### src/rtl/timer_pkg.sv
// Shared timer definitions: register map and APB control FSM states.
package timer_pkg;

    localparam logic [11:0] ADDR_TCR   = 12'h000;
    localparam logic [11:0] ADDR_TDR0  = 12'h004;
    localparam logic [11:0] ADDR_TDR1  = 12'h008;
    localparam logic [11:0] ADDR_TCMP0 = 12'h00C;
    localparam logic [11:0] ADDR_TCMP1 = 12'h010;
    localparam logic [11:0] ADDR_TIER  = 12'h014;
    localparam logic [11:0] ADDR_TISR  = 12'h018;
    localparam logic [11:0] ADDR_THCSR = 12'h01C;
    localparam logic [11:0] ADDR_LAST  = ADDR_THCSR;

    typedef enum logic [1:0] {
        IDLE  = 2'd0,
        WAIT  = 2'd1,
        ISSUE = 2'd2
    } ctrl_state_t;

endpackage

### src/rtl/timer_apb_ctrl.sv
// APB4 slave front-end sequencing each access into one r_en/w_en strobe, with coherent 64-bit counter read.
// Latency: pready WAIT_STATES+1 cycles after the setup phase; one transfer per 2+WAIT_STATES cycles.
// Backpressure: pready held low through wait states; master dropping psel/penable aborts without a strobe.
module timer_apb_ctrl
    import timer_pkg::*;
#(
    parameter int unsigned WAIT_STATES = 1
) (
    input  logic        clk,
    input  logic        rst_n,
    input  logic        psel,
    input  logic        penable,
    input  logic        pwrite,
    input  logic [11:0] paddr,
    input  logic [31:0] pwdata,
    input  logic [3:0]  pstrb,
    output logic        pready,
    output logic [31:0] prdata,
    output logic        pslverr,
    output logic        r_en,
    output logic        w_en,
    output logic [11:0] addr,
    output logic [31:0] wdata,
    output logic [3:0]  byte_en,
    input  logic [31:0] rdata,
    input  logic        error,
    input  logic [63:0] counter
);

    localparam logic [1:0] WS_INIT = 2'(WAIT_STATES);

    ctrl_state_t state_q, state_d;
    logic [1:0]  wait_q;
    logic        wr_q;
    logic [31:0] hi_shadow;
    logic        shadow_valid;

    logic setup, access, issue, dec_err, tdr1_hit;
    logic unused_counter_lo;

    assign unused_counter_lo = ^counter[31:0];

    assign setup  = psel && !penable;
    assign access = psel && penable;

    always_comb begin
        state_d = state_q;
        case (state_q)
            IDLE:    if (setup) state_d = (WS_INIT != 2'd0) ? WAIT : ISSUE;
            WAIT: begin
                if (!access)              state_d = IDLE;
                else if (wait_q == 2'd1)  state_d = ISSUE;
            end
            ISSUE:   state_d = IDLE;
            default: state_d = IDLE;
        endcase
    end

    always_ff @(posedge clk or negedge rst_n) begin
        if (!rst_n) begin
            state_q <= IDLE;
            wait_q  <= 2'd0;
            wr_q    <= 1'b0;
            addr    <= '0;
            wdata   <= '0;
            byte_en <= '0;
        end else begin
            state_q <= state_d;
            if (state_q == IDLE && setup) begin
                wait_q  <= WS_INIT;
                wr_q    <= pwrite;
                addr    <= paddr;
                wdata   <= pwdata;
                byte_en <= pwrite ? pstrb : 4'h0;
            end else if (state_q == WAIT) begin
                wait_q <= wait_q - 2'd1;
            end
        end
    end

    // Strobes come from latched fields; the live access qualifier only gates an abort in ISSUE.
    assign dec_err  = (addr[1:0] != 2'b00) || (addr > ADDR_LAST);
    assign issue    = (state_q == ISSUE) && access;
    assign r_en     = issue && !wr_q && !dec_err;
    assign w_en     = issue && wr_q && !dec_err && (byte_en != 4'h0);
    assign pready   = issue;
    assign pslverr  = issue && (dec_err || (w_en && error));
    assign tdr1_hit = (addr == ADDR_TDR1) && shadow_valid;
    assign prdata   = r_en ? (tdr1_hit ? hi_shadow : rdata) : 32'h0;

    // Upper counter word frozen by a TDR0 read so the following TDR1 read is coherent.
    always_ff @(posedge clk or negedge rst_n) begin
        if (!rst_n) begin
            hi_shadow    <= '0;
            shadow_valid <= 1'b0;
        end else if (r_en && addr == ADDR_TDR0) begin
            hi_shadow    <= counter[63:32];
            shadow_valid <= 1'b1;
        end else if (r_en && addr == ADDR_TDR1) begin
            shadow_valid <= 1'b0;
        end else if (w_en && (addr == ADDR_TDR0 || addr == ADDR_TDR1)) begin
            shadow_valid <= 1'b0;
        end
    end

endmodule
### config.mk
export PLATFORM = asap7
export DESIGN_NAME = timer_apb_ctrl
export DESIGN_NICKNAME = d
export VERILOG_FILES = /design/src/rtl/timer_pkg.sv /design/src/rtl/timer_apb_ctrl.sv
export SDC_FILE = /design/constraint.sdc
export NUM_CORES = 1
export LEC_CHECK = 0
export BUFFER_PORTS_ARGS = -buffer_cell BUFx2_ASAP7_75t_R
export CORE_UTILIZATION = 53
export CORNER = TC
export DETAILED_ROUTE_END_ITERATION = 10
export GPL_TIMING_DRIVEN = 0
export PLACE_DENSITY_LB_ADDON = 0.2
export SYNTH_ARGS = -nofsm -noshare
export SYNTH_HDL_FRONTEND = slang
export SYNTH_SLANG_ARGS = --single-unit
export TNS_END_PERCENT = 50
### constraint.sdc
# times in ps, capacitances in fF
create_clock -name clk -period 770 [get_ports clk]
set_input_delay 192.5 -clock clk [delete_from_list [all_inputs] [get_ports clk]]
set_output_delay 192.5 -clock clk [all_outputs]
set_load 2 [all_outputs]
; Word level (Yosys, flattened, before mapping)
; Index checks and enable logic that the tools add are counted.
[totals]
register_bits = 86
input_bits = 150
output_inout_bits = 84
wordCells = 56
[op_classes]
addsub = 1
n_lt_le_gt_ge = 1
n_eq_ne = 7
muxes = 12
reduce_logical = 27
[op_table]
columns = cell, n
row1 = $mux W32, 2
row2 = $logic_and A1 B1 Y1, 15
row3 = $eq A12 B3 Y1 const B, 1
row4 = $eq A12 B4 Y1 const B, 1
row5 = $gt A12 B5 Y1 const B, 1
row6 = $mux W2, 5
row7 = $eq A2 B1 Y1 const B, 2
row8 = $mux W4, 1
row9 = $pmux W2 S2, 1
row10 = $reduce_bool A2 Y1, 2
row11 = $reduce_bool A4 Y1, 1
row12 = $logic_not A1 Y1, 3
row13 = $logic_or A1 B1 Y1, 3
row14 = $mux W1, 3
row15 = $ne A3 B3 Y1 const B, 1
row16 = $reduce_bool A3 Y1, 1
row17 = $eq A2 B2 Y1 const B, 1
row18 = $logic_not A2 Y1, 1
row19 = $ne A2 B2 Y1 const B, 1
row20 = $reduce_and A2 Y1, 1
row21 = $sub A2 B1 Y2 const B, 1

; Longest topological paths before layout
[depth]
word_depth = 9
mapped_depth = 6
ltp_nobuf = 4

; Least setup slack after synthesis
; Ideal clock, no wire load.
[synth_timing]
kind = input port to output port
from = in psel
to = out prdata[10]
arrival_ps = 348.0
required_time_ps = 577.5
setup_slack_ps = 229.5
stages = 6
path_buffers = 2
cell_sequence = AND2x2 AND3x1 BUFx3 AND3x4 BUFx2 OA21x2
[synth_between]
elab_chain_cells = 5
[synth_rtl]
columns = item, line
row1 = start: declaration, timer_apb_ctrl.sv:11  ; input logic psel,
row2 = $logic_and A1 B1 Y1, timer_apb_ctrl.sv:44  ; assign access = psel && penable;
row3 = $logic_and A1 B1 Y1, timer_apb_ctrl.sv:83  ; assign issue = (state_q == ISSUE) && access;
row4 = via pready, timer_apb_ctrl.sv:17  ; output logic pready,
row5 = $logic_and A1 B1 Y1 (2 in a row), timer_apb_ctrl.sv:84  ; assign r_en = issue && !wr_q && !dec_err;
row6 = $mux W32, timer_apb_ctrl.sv:89  ; assign prdata = r_en ? (tdr1_hit ? hi_shadow : rdata) : 32'h0;
row7 = end: declaration, timer_apb_ctrl.sv:18  ; output logic [31:0] prdata,
; The timed path passes the listed nets, and every way through them passes these cells.

; Final worst setup path
[layout_timing]
from = in penable
to = out prdata[7]
[layout_between]
elab_chain_cells = 5
[layout_rtl]
columns = item, line
row1 = start: declaration, timer_apb_ctrl.sv:12  ; input logic penable,
row2 = $logic_and A1 B1 Y1, timer_apb_ctrl.sv:44
row3 = $logic_and A1 B1 Y1, timer_apb_ctrl.sv:83
row4 = $logic_and A1 B1 Y1 (2 in a row), timer_apb_ctrl.sv:84
row5 = $mux W32, timer_apb_ctrl.sv:89
; No other way between the ends.

==> impl.org <==
** Timing
- Relative max-transition margin :: 71.3%
- Setup violations remaining at the end of the flow were counted as 0.
- In the finished design, the share of the clock period the worst path needs comes to 77.1%.
- The final hold violation count came to 0.
- Count of pins over their slew limit :: 0
- Period minus WS final :: 594 ps
- For the pin with the worst max-slew slack, the measured transition is 91.8 ps.
- For this run, the top clock speed supported by timing is 1.68 GHz.
- Summed over all failing endpoints, the final setup total negative slack is 0 ps.
- Clock skew on the completed layout was measured at 4.82 ps.
- Setup repair after global routing left no endpoint under its margin.

** Drt
- Iteration-0 DRC count of the detailed router :: 104
- Router iterations before antenna repair :: 4
- M4 routed WL :: 224 um
- For this block, the routed nets add up to 1640 um of wire.
- The routed layout has 5,694 vias.
- Routed length on M3 :: 736 um
- Residual DRC :: 0
- Detail-routed net length per standard cell :: 1.83 um
- Uppermost metal layer occupied by signal nets :: M5
- For this block, wires on M2 add up to 564 um.
- Count of nets left with antenna violations after detail routing :: 0
- Vias per std cell :: 6.37

** Worst setup path
- The worst register-to-register path begins at state_q[1].
- Data on the critical path arrives at its endpoint at 401 ps.
- Critical-path maximum fanout :: 10
- Number of buffer and inverter stages on the critical path :: 4
- Tracing the worst setup path back leads to its startpoint at penable.
- Critical path class :: in -> out
- Broken down by cell family, the worst path's largest delay share belongs to buffers and inverters.
- CP max stage delay :: 34 ps
- STA classifies the critical path endpoint as an output pin.
- In this run the number of cells on the critical path is 8.
- Setup slack of the most critical reg-to-reg path :: 507 ps
- Most prevalent standard cell on the critical path :: BUFx2_ASAP7_75t_R
- The largest individual stage delay along the critical path comes from the cell BUFx2_ASAP7_75t_R.
- Worst reg-to-reg path cell count :: 5
- Cell-by-cell listing of the critical path :: BUFx2 > AND2x2 > AND3x1 > BUFx3 > AND3x4 > BUFx2 > OA21x2 > BUFx2
- STA classifies the critical path startpoint as an input port.
- Data required time of the critical path :: 578 ps
- FF-to-FF End :: hi_shadow[8]

** Clock network
- Clock transition at the registers of the reported paths :: 25 ps
- The later pin in the worst-skew pair is clocked with a latency of 65 ps.
- Gates resized during post-CTS repair numbered 0.
- After clock tree synthesis, the setup repair step added 0 buffers.
- # H-tree levels :: 3
- The number of clock buffers added by TritonCTS is 9.
- TritonCTS built the clock tree.
- The tree is rooted in a BUFx4_ASAP7_75t_R.
- In this run, post-CTS hold repair placed 0 buffers.
- Sink count of the clock tree :: 86
- Deepest clock path buffer count :: 2

** Cells and area
- The layout has 669 filler cells.
- Final Non-Filler Cells :: 894
- Core utilization of the finished layout :: 73.5%
- The repair_antennas step left the layout with diodes totalling 0.
- In the final design database the tool counted 957 nets.
- Fraction of layout cells with a size suffix above 1 :: 49.0%
- Layout overhead on the synthesized area :: 34.2%

** Status
- Run status :: complete, no violations

** Power and ir drop
- The clock network is responsible for 26.1% of the overall power.
- Across the VDD grid, the largest voltage drop is 0.00166 V.
- The share of total power dissipated in combinational logic is 34.3%.
- Power per standard cell area :: 3470 nW/um^2
- Per report_power, the sequential group accounts for 39.6% of the total.
- P_int :: 202 uW
- Net switching fraction of the power :: 36.4%
- In this run the power spent charging and discharging nets is 116 uW.
- The analysis attributes to cell leakage a power of 74.4 nW.
- Power after layout :: 318 uW

** Synthesis
- The cell count after synthesis came out at 508.
- Synth Area per Inst :: 0.135 um^2
- Share of the synthesized netlist area taken by xor and xnor gates :: 0.469%
- Sequential elements use 47.7% of the synthesized area.
- After Yosys synthesis, and, or, nand and nor cells account for 19.8% of the synthesized area.
- By area, the combinational part of the netlist is dominated by compound AO/OA/AOI/OAI gates.
- By area the synthesized netlist is led by DFFASRHQNx1_ASAP7_75t_R 48%, OA21x2_ASAP7_75t_R 9.6%, AO21x1_ASAP7_75t_R 8.6%, AND2x2_ASAP7_75t_R 6.4%, AND4x1_ASAP7_75t_R 5.7%.
- Proportion of netlist area held by the largest area contributor :: 47.7%
- Adder-cell share of the synthesized area :: 0%
- Cell type contributing the most total cell area after synthesis :: DFFASRHQNx1_ASAP7_75t_R
- Netlist Area Pre-Place :: 68.4 um^2
- Compound-Gate Fraction of Synth Area :: 21.2%
- In this run, synthesis produced a sequential element count of 86.
- Distinct cells, synth :: 27
- For this run, the number of Yosys warnings is 1.

** Floorplan
- The floorplan step defined a die boundary enclosing 178 um^2.
- Once the floorplan was initialized, standard cells occupied 54.7% of the core.
- FP Rows :: 41
- Floorplan Core Area :: 125 um^2
- From bottom edge to top edge, the die measures 13.4 um.
- Ports placed on the boundary :: 234
- Horizontal extent of the die :: 13.4 um

** Global route
- Total GRT Usage :: 11.2%
- Global routing finished with a remaining overflow of 0.
- Vias in the first global route :: 5,451
- The first global-routing pass estimated 2590 um of wire.
- Entering global routing, the biggest net connects 35 pins.

** Worst hold path
- In this run the most critical hold path is launched from shadow_valid.
- In this run the worst hold path is classified as reg -> reg.
- The path with the worst hold slack has its endpoint at shadow_valid.
- Counting instances, the worst hold path has a depth of 1.

** Flow run
- Max-cap violations in this run came to 0.

** Placement
- During placement, the flow inserted port buffers numbering 201.
- Total placed cells including tap cells :: 878
- After legalization and detailed placement, the total HPWL measured 1320 um.
- At the end of routability-driven placement, the weighted congestion stood at 0.550.
## how the worst max path moves through the flow
stage                  to  slack, ps
6_report        prdata[7]        176
5_1_grt         prdata[8]        170
4_1_cts         prdata[7]        177
3_5_place_dp    prdata[7]        178
3_3_place_gp    prdata[8]        180
2_1_floorplan  prdata[10]        229
## cells in the final DEF (no fill, tap or decap), drive strengths merged
cell type	instances
AND2	50
XOR2	1
OR4	2
BUF	253
OAI21	1
NOR2	1
OA21	64
AO21	84
AND3	43
XNOR2	1
AOI21	1
NAND3	2
CKINVDC	1
INV	92
NAND2	2
TIEHI	86
AND4	40
OA211	1
AND5	1
DFFASRHQN	86
## final cells by class
class	instances	area, um^2	area share, %
Sequential cell	86	32.6	35.5
Tap cell	82	2.39	2.60
Inverter	88	3.86	4.21
Tie cell	86	3.76	4.10
Timing Repair Buffer	203	15.3	16.7
Clock inverter	5	0.685	0.747
Multi-Input combinational cell	294	28.4	30.9
Buffer	39	3.53	3.84
Clock buffer	11	1.30	1.41
## power by group through the flow
stage | registers, mW | clock network [mW] | logic, mW
3_3_place_gp | 0.129 | 0 | 0.107
4_1_cts | 0.126 | 0.0835 | 0.110
5_1_grt | 0.127 | 0.0874 | 0.115
2_1_floorplan | 0.128 | 0 | 0.0704
3_5_place_dp | 0.129 | 0 | 0.109
6_report | 0.126 | 0.0830 | 0.109
## through the flow
stage,instance area (um^2),setup WS (ps),hold WS (ps)
after floorplan,72.1,229,57.7
after global placement,89.2,180,59.8
after detailed placement,89.8,178,60.7
after CTS,91.8,177,60.8
after global routing,91.8,170,63.3
final,91.8,176,61.0
## synth_stat cells, drive strengths merged
cell and instances:
AND5 1, OAI21 1, NAND3 2, INV 88, TIEHI 1, NAND2 2
AND3 43, OA21 64, DFFASRHQN 86, BUF 39, OR4 2, AND2 50
XOR2 1, AND4 40, AOI21 1, NOR2 1, XNOR2 1, AO21 84
OA211 1
## state kept, by name, summed over array words and instances, names as in the netlist
name	flops
wait_q	2
shadow_valid	1
hi_shadow	32
wdata	32
state_q	2
byte_en	4
wr_q	1
addr	12
## per-layer routing
metal  vias up  global-route usage (%)
M7           -                       0
M5           0                    5.38
M3         485                    20.7
M1        2195                       -
M2        2897                    24.9
M6           0                       0
M4         117                    4.83
## kinds of logic (layout without fill, tap and decap cells)
family          after synthesis  in the layout
compound gates              151            151
simple gates                141            141
flops                        86             86
xor+xnor                      2              2
buf+inv                     127            346
other cells                   1             86
(Power assumes the default switching activity.)
